==> config.mk <==
export PLATFORM = asap7
export DESIGN_NAME = pbs_ctrl
export DESIGN_NICKNAME = d
export VERILOG_FILES = /design/src/rtl/pbs_pkg.sv /design/src/rtl/pbs_btn_sync.sv /design/src/rtl/pbs_ctrl.sv
export SDC_FILE = /design/constraint.sdc
export NUM_CORES = 1
export LEC_CHECK = 0
export ABC_AREA = 1
export BUFFER_PORTS_ARGS = -buffer_cell BUFx2_ASAP7_75t_R
export CAP_MARGIN = 20
export CORE_MARGIN = 2
export CORE_UTILIZATION = 55
export CORNER = BC
export DETAILED_ROUTE_END_ITERATION = 12
export HOLD_SLACK_MARGIN = 10.0
export PLACE_DENSITY = 0.87
export SKIP_CTS_REPAIR_TIMING = 1
export SYNTH_ARGS = -nofsm -noshare
export SYNTH_HDL_FRONTEND = slang
export SYNTH_SLANG_ARGS = --single-unit
export TNS_END_PERCENT = 50
==> constraint.sdc <==
# times in ps, capacitances in fF
create_clock -name clk -period 410 [get_ports clk]
set_clock_uncertainty 5 [all_clocks]
set_input_delay 41 -clock clk [delete_from_list [all_inputs] [get_ports clk]]
set_output_delay 41 -clock clk [all_outputs]
set_load 1 [all_outputs]
==> src/rtl/pbs_pkg.sv <==
// Shared types and constants for the battle-simulator turn sequencer.
package pbs_pkg;

  typedef enum logic [3:0] {
    WAIT_P,
    P_SEL,
    P_APPLY,
    P_CHK,
    GAP,
    SPIN,
    AI_SEL,
    AI_APPLY,
    AI_CHK,
    OVER
  } state_t;

  localparam logic [3:0] HP_MAX = 4'hF;

  localparam logic TRAINER_PLAYER = 1'b0;
  localparam logic TRAINER_AI     = 1'b1;
  localparam logic TGT_PLAYER     = 1'b0;
  localparam logic TGT_AI         = 1'b1;

  typedef struct packed {
    logic actr;
    logic target;
    logic app_dmg;
    logic stop;
  } ctl_t;

  function automatic ctl_t state_ctl(input state_t s);
    ctl_t c;
    c = '{actr: TRAINER_PLAYER, target: TGT_AI, app_dmg: 1'b0, stop: 1'b0};
    case (s)
      P_APPLY:  c.app_dmg = 1'b1;
      SPIN:     c = '{actr: TRAINER_AI, target: TGT_PLAYER, app_dmg: 1'b0, stop: 1'b0};
      AI_SEL:   c = '{actr: TRAINER_AI, target: TGT_PLAYER, app_dmg: 1'b0, stop: 1'b1};
      AI_APPLY: c = '{actr: TRAINER_AI, target: TGT_PLAYER, app_dmg: 1'b1, stop: 1'b1};
      OVER:     c.stop = 1'b1;
      default:  ;
    endcase
    return c;
  endfunction

endpackage

==> src/rtl/pbs_btn_sync.sv <==
// Two-flop synchronizer for the raw confirm button plus a registered rising-edge pulse.
module pbs_btn_sync (
  input  logic clk,
  input  logic rst,
  input  logic din,
  output logic pulse
);

  logic [2:0] sh;

  always_ff @(posedge clk) begin
    if (!rst) begin
      sh    <= '0;
      pulse <= 1'b0;
    end else begin
      sh    <= {sh[1:0], din};
      pulse <= sh[1] & ~sh[2];
    end
  end

endmodule

==> src/rtl/pbs_ctrl.sv <==
// Turn sequencer: player hit, display gap, AI RNG spin, AI hit, then winner detection.
//
// state    | meaning
// WAIT_P   | idle, waiting for a synchronized confirm press
// P_SEL    | datapath loads the player move
// P_APPLY  | player damage strobe into AI_hp
// P_CHK    | test AI_hp for a player win
// GAP      | hold so the new AI HP is visible
// SPIN     | AI RNGs free-run
// AI_SEL   | RNGs frozen, datapath loads the AI move
// AI_APPLY | AI damage strobe into p_hp
// AI_CHK   | test p_hp for an AI win, count the turn
// OVER     | game finished, held until reset
module pbs_ctrl
  import pbs_pkg::*;
#(
  parameter int SPIN_CYC = 16,
  parameter int GAP_CYC  = 8,
  parameter int CNT_W    = 8
) (
  input  logic       clk,
  input  logic       rst,
  input  logic       p_go,
  input  logic [3:0] p_hp,
  input  logic [3:0] AI_hp,
  output logic       actr,
  output logic       target,
  output logic       app_dmg,
  output logic       stop,
  output logic       busy,
  output logic       game_over,
  output logic       p_won,
  output logic [7:0] turn_cnt
);

  // GAP lasts GAP_CYC cycles (min 1); SPIN counts down from SPIN_CYC to 0 inclusive.
  localparam logic [CNT_W-1:0] GAP_LOAD  = CNT_W'((GAP_CYC == 0) ? 0 : GAP_CYC - 1);
  localparam logic [CNT_W-1:0] SPIN_LOAD = CNT_W'(SPIN_CYC);

  state_t           state, state_nx;
  logic [CNT_W-1:0] cnt, cnt_nx;
  logic             go_pulse;

  pbs_btn_sync u_btn_sync (
    .clk   (clk),
    .rst   (rst),
    .din   (p_go),
    .pulse (go_pulse)
  );

  always_comb begin
    state_nx = state;
    cnt_nx   = cnt;
    case (state)
      WAIT_P: begin
        if (p_hp == 4'd0 || AI_hp == 4'd0) state_nx = OVER;
        else if (go_pulse)                 state_nx = P_SEL;
      end
      P_SEL:   state_nx = P_APPLY;
      P_APPLY: state_nx = P_CHK;
      P_CHK: begin
        if (AI_hp == 4'd0) begin
          state_nx = OVER;
        end else begin
          cnt_nx   = GAP_LOAD;
          state_nx = GAP;
        end
      end
      GAP: begin
        if (cnt == '0) begin
          cnt_nx   = SPIN_LOAD;
          state_nx = SPIN;
        end else begin
          cnt_nx = cnt - 1'b1;
        end
      end
      SPIN: begin
        if (cnt == '0) state_nx = AI_SEL;
        else           cnt_nx   = cnt - 1'b1;
      end
      AI_SEL:   state_nx = AI_APPLY;
      AI_APPLY: state_nx = AI_CHK;
      AI_CHK:   state_nx = (p_hp == 4'd0) ? OVER : WAIT_P;
      OVER:     state_nx = OVER;
      default:  state_nx = WAIT_P;
    endcase
  end

  always_ff @(posedge clk) begin
    if (!rst) begin
      state     <= WAIT_P;
      cnt       <= '0;
      actr      <= TRAINER_PLAYER;
      target    <= TGT_AI;
      app_dmg   <= 1'b0;
      stop      <= 1'b0;
      busy      <= 1'b0;
      game_over <= 1'b0;
      p_won     <= 1'b0;
      turn_cnt  <= '0;
    end else begin
      state                         <= state_nx;
      cnt                           <= cnt_nx;
      {actr, target, app_dmg, stop} <= state_ctl(state_nx);
      busy                          <= (state_nx != WAIT_P);
      game_over                     <= (state_nx == OVER);
      if (state == P_CHK && state_nx == OVER) p_won <= 1'b1;
      if (state == AI_CHK && state_nx == WAIT_P && turn_cnt != 8'hFF)
        turn_cnt <= turn_cnt + 8'd1;
    end
  end

endmodule

==> results_dict.tcl, run 1 <==
set metrics [dict create \
    dp_hpwl_microns 367 \
    vias_per_cell 5.61 \
    fin_util_pct 64.2 \
    leakagePower_nw 21.1 \
    worst_pin_slew_ps 81.3 \
    clk_latency_ps 36 \
    clkSlewWorstSetupHoldPaths_ps 20 \
    rows 26 \
    vias 1751 \
    synth_xor_area_share_pct 3.91 \
    fmax_mhz 4150 \
    fin_area_sq_um 32.1 \
    routed_wl_microns 434 \
    path_class "flop to flop" \
    crit_arrival_ps 268 \
    cts_inserted_buffers 5 \
    finalCriticalPeriod_ps 241 \
    setup_tns_ps 0 \
    hold_viol 0 \
    yosys.area_share.simple_pct 38.4 \
    dieHeight_microns 11.2 \
    grt_max_degree 19 \
    root_buffer "BUFx2" \
    worstSetupStartpointType "flop" \
    crit_fanout 8 \
    power_density_nw_per_um2 14200 \
    antenna_cells 0 \
    slew_headroom_pct 74.6 \
    synthAdderAreaFrac_pct 0 \
    syn_area_per_cell_sq_um 0.124 \
    ir_drop_uv 4110 \
    rsz0062_at_grt "no" \
    slew_violations 0 \
    final_antenna_net_count 0 \
    min_period_over_period_pct 58.7 \
    min_path_type "input port to flop" \
    hold_ws_ps 20.4 \
    drt_first_pass_iters 4 \
    num_io_pins 26 \
    start_util_pct 57.4 \
    grt_usage_pct 4.41 \
    nFillCells 272 \
    grt_pass1_vias 1732 \
    cap_violations 0 \
    setup_violations 0 \
    required_ps 437 \
    coreArea_sq_um 50.0 \
    ys_warn_count 1 \
    netlist_area_sq_um 28.7 \
    ys_seq_elements 31 \
    drt-initial-drc-count 31 \
    fin_nets 272 \
    ys_seq_area_share_pct 31.5 \
    htreeDepth 2 \
    avgRoutedWirePerCell_microns 1.39 \
    ctsLongestPathBuffers 2 \
    die_x_microns 11.2 \
    netlist_instances 232 \
    clock_sinks 31 \
    synth-compound-area-share_pct 17.7 \
    grt_pass1_wl_microns 717 \
    cts_tree "done" \
    post_route_cells_drive_above_1_share_pct 33.8 \
    area_growth_pct 11.9 \
    die-area_sq_um 126 \
    cp-end-kind "flop" \
    outcome "finished clean" \
    drc 0 \
    synth_comb_area_leader "simple AND/OR/NAND/NOR gates" \
    gp_routability_congestion 0.525 \
    grt.overflow.total 0 \
    netlist-cell-type-count 23 \
    portBuffers 25 \
    seq_area_sq_um 9.04 \
    post_dp_cell_area_sq_um 31.6 \
    synth_nets 243 \
    multi_input_area_sq_um 17.2 \
]
report_power, final:
part,leakage [nW],internal (W),switching (W),total [W]
clock,0.261,0.0000196,0.0000350,0.0000546
combinational,15.8,0.0000816,0.000166,0.000248
sequential,5.05,0.000139,0.0000152,0.000154
total,21.1,0.000240,0.000216,0.000456
state kept, by name (all words and copies together), names as in the netlist:
name / flops
cnt: 8
turn_cnt: 8
state: 4
u_btn_sync.sh: 3
actr: 1
app_dmg: 1
busy: 1
game_over: 1
p_won: 1
stop: 1
target: 1
u_btn_sync.pulse: 1
final cells by class:
class / instances / share of cell area [%]
clock buffers: 6 / 1.36
inverters: 41 / 6.22
multi-input cells: 156 / 53.7
flip-flops and latches: 31 / 28.1
well taps: 52 / 4.72
repair buffers: 26 / 5.90
path summary, 6_finish.rpt:
kind                                                   from                          end  slack, ps  cells after the start
worst max-delay path               turn_cnt[0]$_SDFFE_PN0P_     turn_cnt[5]$_SDFFE_PN0P_        169                     10
worst min-delay path                                    rst            target$_SDFF_PN1_         20                      2
worst max register to register     turn_cnt[0]$_SDFFE_PN0P_     turn_cnt[5]$_SDFFE_PN0P_        169                     10
worst min register to register  u_btn_sync.sh[1]$_SDFF_PN0_  u_btn_sync.sh[2]$_SDFF_PN0_         28                      1
metrics by stage:
| step | std cells | setup slack, ps | total power (W) |
|---|---|---|---|
| 2_1_floorplan | 232 | 200 | 0.000383 |
| 4_1_cts | 311 | 169 | 0.000458 |
| 6_report | 312 | 169 | 0.000456 |
| 3_3_place_gp | 305 | 170 | 0.000404 |
| 3_5_place_dp | 305 | 164 | 0.000407 |
| 5_1_grt | 312 | 159 | 0.000471 |
worst max-delay path, cell delays in order, from the launching register on:
cell	delay (ps)
DFFHQNx1	51
NOR2x1	18
AND2x4	20
NAND2x2	8
NOR2x1	12
NAND2x1	18
NOR2x2	12
AOI21x1	40
INVx3	25
OAI21x1	17
AOI21x1	9
cell families (layout without fill, tap and decap cells):
family | after synthesis | after routing
simple gates | 103 | 103
compound gates | 46 | 46
buf+inv | 45 | 73
flops | 31 | 31
xor+xnor | 7 | 7
layer usage:
layer | GRT usage (%) | vias to the layer above | routed length (microns)
M3 | 9.00 | 62 | 212
M2 | 8.77 | 898 | 175
M6 | 0 | 0 | 0
M1 | - | 770 | -
M4 | 1.83 | 21 | 25
M5 | 1.81 | 0 | 19
M7 | 0 | - | 0
cell usage in the layout, fill, tap and decap left out:
| master | count |
|---|---|
| INVx2 | 12 |
| AND3x1 | 4 |
| OR2x2 | 1 |
| OA21x2 | 6 |
| INVx1 | 28 |
| OA211x2 | 2 |
| NAND2x1 | 31 |
| AND2x4 | 5 |
| DFFHQNx1 | 31 |
| NOR2x2 | 9 |
| BUFx2 | 32 |
| AO21x1 | 7 |
| OAI21x1 | 13 |
| NAND3x1 | 10 |
| INVx3 | 1 |
| AND3x4 | 1 |
| NOR3x1 | 1 |
| NOR2x1 | 29 |
| AND2x2 | 7 |
| AOI21x1 | 18 |
| NAND2x2 | 5 |
| XOR2x2 | 7 |
synthesized netlist by cell type:
master | n | area (sq um)
AND2x4 | 5 | 0.729
BUFx6f | 2 | 0.292
NOR2x1 | 29 | 2.54
OR2x2 | 1 | 0.0875
AND3x1 | 4 | 0.350
DFFHQNx1 | 31 | 9.04
XOR2x2 | 7 | 1.12
OA211x2 | 2 | 0.233
NAND3x1 | 10 | 1.60
AOI21x1 | 18 | 2.10
OAI21x1 | 13 | 1.52
INVx1 | 28 | 1.22
AND2x2 | 7 | 0.612
INVx3 | 1 | 0.0729
NAND2x2 | 5 | 0.729
NOR3x1 | 1 | 0.160
AND3x4 | 1 | 0.204
BUFx2 | 2 | 0.146
OA21x2 | 6 | 0.612
AO21x1 | 7 | 0.612
INVx2 | 12 | 0.700
NAND2x1 | 31 | 2.71
NOR2x2 | 9 | 1.31
No activity file was read; power rests on OpenSTA's default activity.
==> run 2, diff against run 1 <==
==> constraint.sdc (replaced) <==
# times in ps, capacitances in fF
create_clock -name clk -period 230 [get_ports clk]
set_clock_uncertainty 5 [all_clocks]
set_input_delay 23 -clock clk [delete_from_list [all_inputs] [get_ports clk]]
set_output_delay 23 -clock clk [all_outputs]
set_load 1 [all_outputs]
==> results_dict.tcl, run 2 (synthesized netlist as in run 1, its figures left out) <==
set metrics [dict create \
    rsz0062_at_grt "no" \
    setup_tns_ps 0 \
    routed_wl_microns 471 \
    min_period_over_period_pct 96.8 \
    crit_fanout 9 \
    outcome "finished clean" \
    worst_pin_slew_ps 64.9 \
    power_density_nw_per_um2 26000 \
    crit_arrival_ps 243 \
    crit_path_max_incr_delay_ps 52 \
    die-area_sq_um 126 \
    cp_slowest_cell "DFFHQNx1" \
    coreArea_sq_um 50.0 \
    clkSlewWorstSetupHoldPaths_ps 22 \
    ir_drop_uv 7790 \
    root_buffer "BUFx2" \
    vias_per_cell 5.71 \
    grt.overflow.total 0 \
    gp_routability_congestion 0.521 \
    fin_nets 286 \
    htreeDepth 2 \
    ctsLongestPathBuffers 2 \
    finalCriticalPeriod_ps 223 \
    setup_violations 0 \
    fmax_mhz 4490 \
    die_x_microns 11.2 \
    grt_usage_pct 4.94 \
    cts_inserted_buffers 5 \
    drt_first_pass_iters 2 \
    critical_path.cell_chain "NAND2x2 -> NOR2x2 -> NAND3x1 -> NAND2x1 -> OAI21x1 -> NAND2x1 -> NOR2x2 -> NAND3x1 -> AOI21x1" \
    cp_num_buf_inv 0 \
    antenna_cells 0 \
    dieHeight_microns 11.2 \
    grt_max_degree 15 \
    path_class "flop to flop" \
    hold_viol 0 \
    avgRoutedWirePerCell_microns 1.44 \
    post_route_cells_drive_above_1_share_pct 38.4 \
    num_io_pins 26 \
    start_util_pct 57.4 \
    path_delay_family "simple AND/OR/NAND/NOR gates" \
    slew_violations 0 \
    required_ps 250 \
    grt_pass1_vias 1853 \
    portBuffers 25 \
    final_antenna_net_count 0 \
    area_growth_pct 17.1 \
    clk_latency_ps 37 \
    rows 26 \
    reg_top3 "cnt x8, turn_cnt x8, state x4" \
    fin_util_pct 67.2 \
    drc 0 \
    drt-initial-drc-count 27 \
    cap_violations 0 \
    cts_tree "done" \
    min_path_type "input port to flop" \
    slew_headroom_pct 79.7 \
    grt_pass1_wl_microns 805 \
    cp-end-kind "flop" \
    final_common_cell "BUFx2" \
    leakagePower_nw 22.9 \
    worstSetupStartpointType "flop" \
    vias 1873 \
    mostFrequentLayoutCells "BUFx2 (35), NAND2x1 (31), NOR2x1 (29), DFFHQNx1 (29), INVx1 (28)" \
    clock_sinks 31 \
    dp_hpwl_microns 385 \
]
==> run 2: cell type report <==
cell class              count  area (sq um)
repair buffers             40          3.13
clock buffers               8         0.671
multi-input cells         156          17.2
flip-flops and latches     31          9.07
fillers                   282          16.4
inverters                  41          2.00
well taps                  52          1.52
==> run 2: worst paths after layout <==
kind	cells past startpoint	slack, ps	endpoint	start
setup / recovery	9	7	turn_cnt[3]$_SDFFE_PN0P_	cnt[1]$_SDFFE_PN0P_
hold / removal	3	12	target$_SDFF_PN1_	rst
hold reg to reg	1	28	u_btn_sync.sh[2]$_SDFF_PN0_	u_btn_sync.sh[1]$_SDFF_PN0_
setup reg to reg	9	7	turn_cnt[3]$_SDFFE_PN0P_	cnt[1]$_SDFFE_PN0P_
==> run 2: report_power, final <==
part / internal, W / switching, W / leakage, nW
combinational: 0.000168 / 0.000310 / 17.4
clock: 0.0000556 / 0.0000708 / 0.435
sequential: 0.000248 / 0.0000214 / 5.14
==> run 2: per-stage QoR <==
stage / worst slack (ps) / instance area [sq um] / hold slack (ps) / power, W / instances
floorplan: 19.6 / 28.7 / 20.2 / 0.000683 / 232
global placement: 9.34 / 32.5 / 28.1 / 0.000750 / 315
detailed placement: 6.03 / 32.5 / 28.1 / 0.000754 / 315
CTS: 3.10 / 33.2 / -9.73 / 0.000873 / 323
global route: 0.409 / 33.6 / 11.3 / 0.000905 / 328
finish: 7.26 / 33.6 / 12.2 / 0.000874 / 328
==> run 2: worst min-delay path, stage by stage <==
cell and delay [ps]:
BUFx2 10, BUFx2 21, NAND2x1 11
==> run 2: routing by layer <==
layer	vias up	global-route usage (%)	routed length [microns]	share of wire [%]
M5	0	2.04	20	4.2
M1	800	-	-	-
M6	0	0	0	0
M3	77	10.1	233	49
M4	23	1.70	33	7.0
M2	973	10.1	184	39
M7	-	0	0	0
==> run 3, diff against run 2 <==
--- a/config.mk
+++ b/config.mk
@@ -14,6 +14,7 @@
 export DETAILED_ROUTE_END_ITERATION = 12
 export HOLD_SLACK_MARGIN = 10.0
 export PLACE_DENSITY = 0.87
+export RECOVER_POWER = 100
 export SKIP_CTS_REPAIR_TIMING = 1
 export SYNTH_ARGS = -nofsm -noshare
 export SYNTH_HDL_FRONTEND = slang
==> results_dict.tcl, run 3 (synthesized netlist as in run 1, its figures left out) <==
set metrics [dict create \
    clock_sinks 31 \
    power_density_nw_per_um2 26000 \
    ir_drop_uv 7780 \
    wl_m4_microns 34 \
    hold_viol 0 \
    root_buffer "BUFx2" \
    path_class "flop to flop" \
    rows 26 \
    final_antenna_net_count 0 \
    routed_wl_microns 471 \
    leakagePower_nw 22.7 \
    gp_routability_congestion 0.521 \
    cts_inserted_buffers 5 \
    path_delay_family "simple AND/OR/NAND/NOR gates" \
    cp-end-kind "flop" \
    worst_pin_slew_ps 122 \
    hold_ws_ps 11.3 \
    slew_headroom_pct 61.8 \
    clkSlewWorstSetupHoldPaths_ps 22 \
    portBuffers 25 \
    htreeDepth 2 \
    coreArea_sq_um 50.0 \
    crit_arrival_ps 243 \
    wl_m2_microns 183 \
    fmax_mhz 4490 \
    nFillCells 285 \
    ctsLongestPathBuffers 2 \
    critical_path.cell_chain "NAND2x2 -> NOR2x2 -> NAND3x1 -> NAND2x1 -> OAI21x1 -> NAND2x1 -> NOR2x2 -> NAND3x1 -> AOI21x1" \
    min_path_type "input port to flop" \
    die_x_microns 11.2 \
    drt-initial-drc-count 27 \
    start_util_pct 57.4 \
    grt_pass1_vias 1853 \
    min_period_over_period_pct 96.9 \
    fin_nets 286 \
    cp_slowest_cell "DFFHQNx1" \
    cts_tree "done" \
    clk_latency_ps 37 \
    vias 1876 \
    avgRoutedWirePerCell_microns 1.44 \
    dp_hpwl_microns 385 \
    drt_first_pass_iters 2 \
    grt_pass1_wl_microns 805 \
    finalCriticalPeriod_ps 223 \
    antenna_cells 0 \
    m3_length_microns 233 \
    slew_violations 0 \
    worstSetupStartpointType "flop" \
    post_route_cells_drive_above_1_share_pct 36.2 \
    required_ps 250 \
    dieHeight_microns 11.2 \
    grt_max_degree 15 \
    setup_violations 0 \
    mostFrequentLayoutCells "BUFx2 (36), INVx1 (33), NAND2x1 (31)" \
    setup_tns_ps 0 \
    cp_num_buf_inv 0 \
    outcome "finished clean" \
    power_w 0.000873 \
    top_layer_used "M5" \
    die-area_sq_um 126 \
    drc 0 \
    grt_usage_pct 4.94 \
    crit_fanout 9 \
    area_growth_pct 16.8 \
    num_io_pins 26 \
    rsz0062_at_grt "no" \
    final_common_cell "BUFx2" \
    crit_path_max_incr_delay_ps 52 \
    grt.overflow.total 0 \
    reg_top3 "cnt x8, turn_cnt x8, state x4" \
    vias_per_cell 5.72 \
    cap_violations 0 \
]
==> run 3: worst paths after layout <==
| path | from | to | slack, ps | cells after the start |
|---|---|---|---|---|
| worst max-delay path | cnt[1]$_SDFFE_PN0P_ | turn_cnt[3]$_SDFFE_PN0P_ | 7 | 9 |
| worst min-delay path | rst | target$_SDFF_PN1_ | 11 | 3 |
| worst max register to register | cnt[1]$_SDFFE_PN0P_ | turn_cnt[3]$_SDFFE_PN0P_ | 7 | 9 |
| worst min register to register | u_btn_sync.sh[1]$_SDFF_PN0_ | u_btn_sync.sh[2]$_SDFF_PN0_ | 28 | 1 |
==> run 3: worst register-to-register path, stage delays in order, from the launching register on <==
cell      delay (ps)
DFFHQNx1          52
NAND2x2           21
NOR2x2            19
NAND3x1           26
NAND2x1           15
OAI21x1            9
NAND2x1           14
NOR2x2            26
NAND3x1           14
AOI21x1           10
==> run 3: stage by stage <==
step,util (%),area (sq um),cells,setup WS (ps)
global placement,65.0,32.5,315,9.34
detailed placement,65.0,32.5,315,6.03
floorplan,-,28.7,232,19.6
global route,67.0,33.5,328,0.460
CTS,66.4,33.2,323,3.10
finish,67.0,33.5,328,7.07
==> run 3: layout make-up <==
cell class | count | area, sq um | share of cell area, %
clock buffer | 8 | 0.671 | 2.00
inverter | 41 | 1.92 | 5.74
multi-input combinational | 156 | 17.2 | 51.4
sequential | 31 | 9.05 | 27.0
tap | 52 | 1.52 | 4.52
timing repair buffer | 40 | 3.12 | 9.31
==> run 3: routing by layer <==
layer | vias to the layer above | global-route usage, %
M5 | 0 | 2.04
M4 | 23 | 1.70
M1 | 800 | -
M2 | 974 | 10.1
M3 | 79 | 10.1
M6 | 0 | 0
M7 | - | 0
==> run 3: power breakdown <==
group          internal [W]  switching, W  leakage, nW  total (W)
combinational      0.000167      0.000310         17.2   0.000477
sequential         0.000247     0.0000214         5.10   0.000269
clock             0.0000556     0.0000708        0.435   0.000126
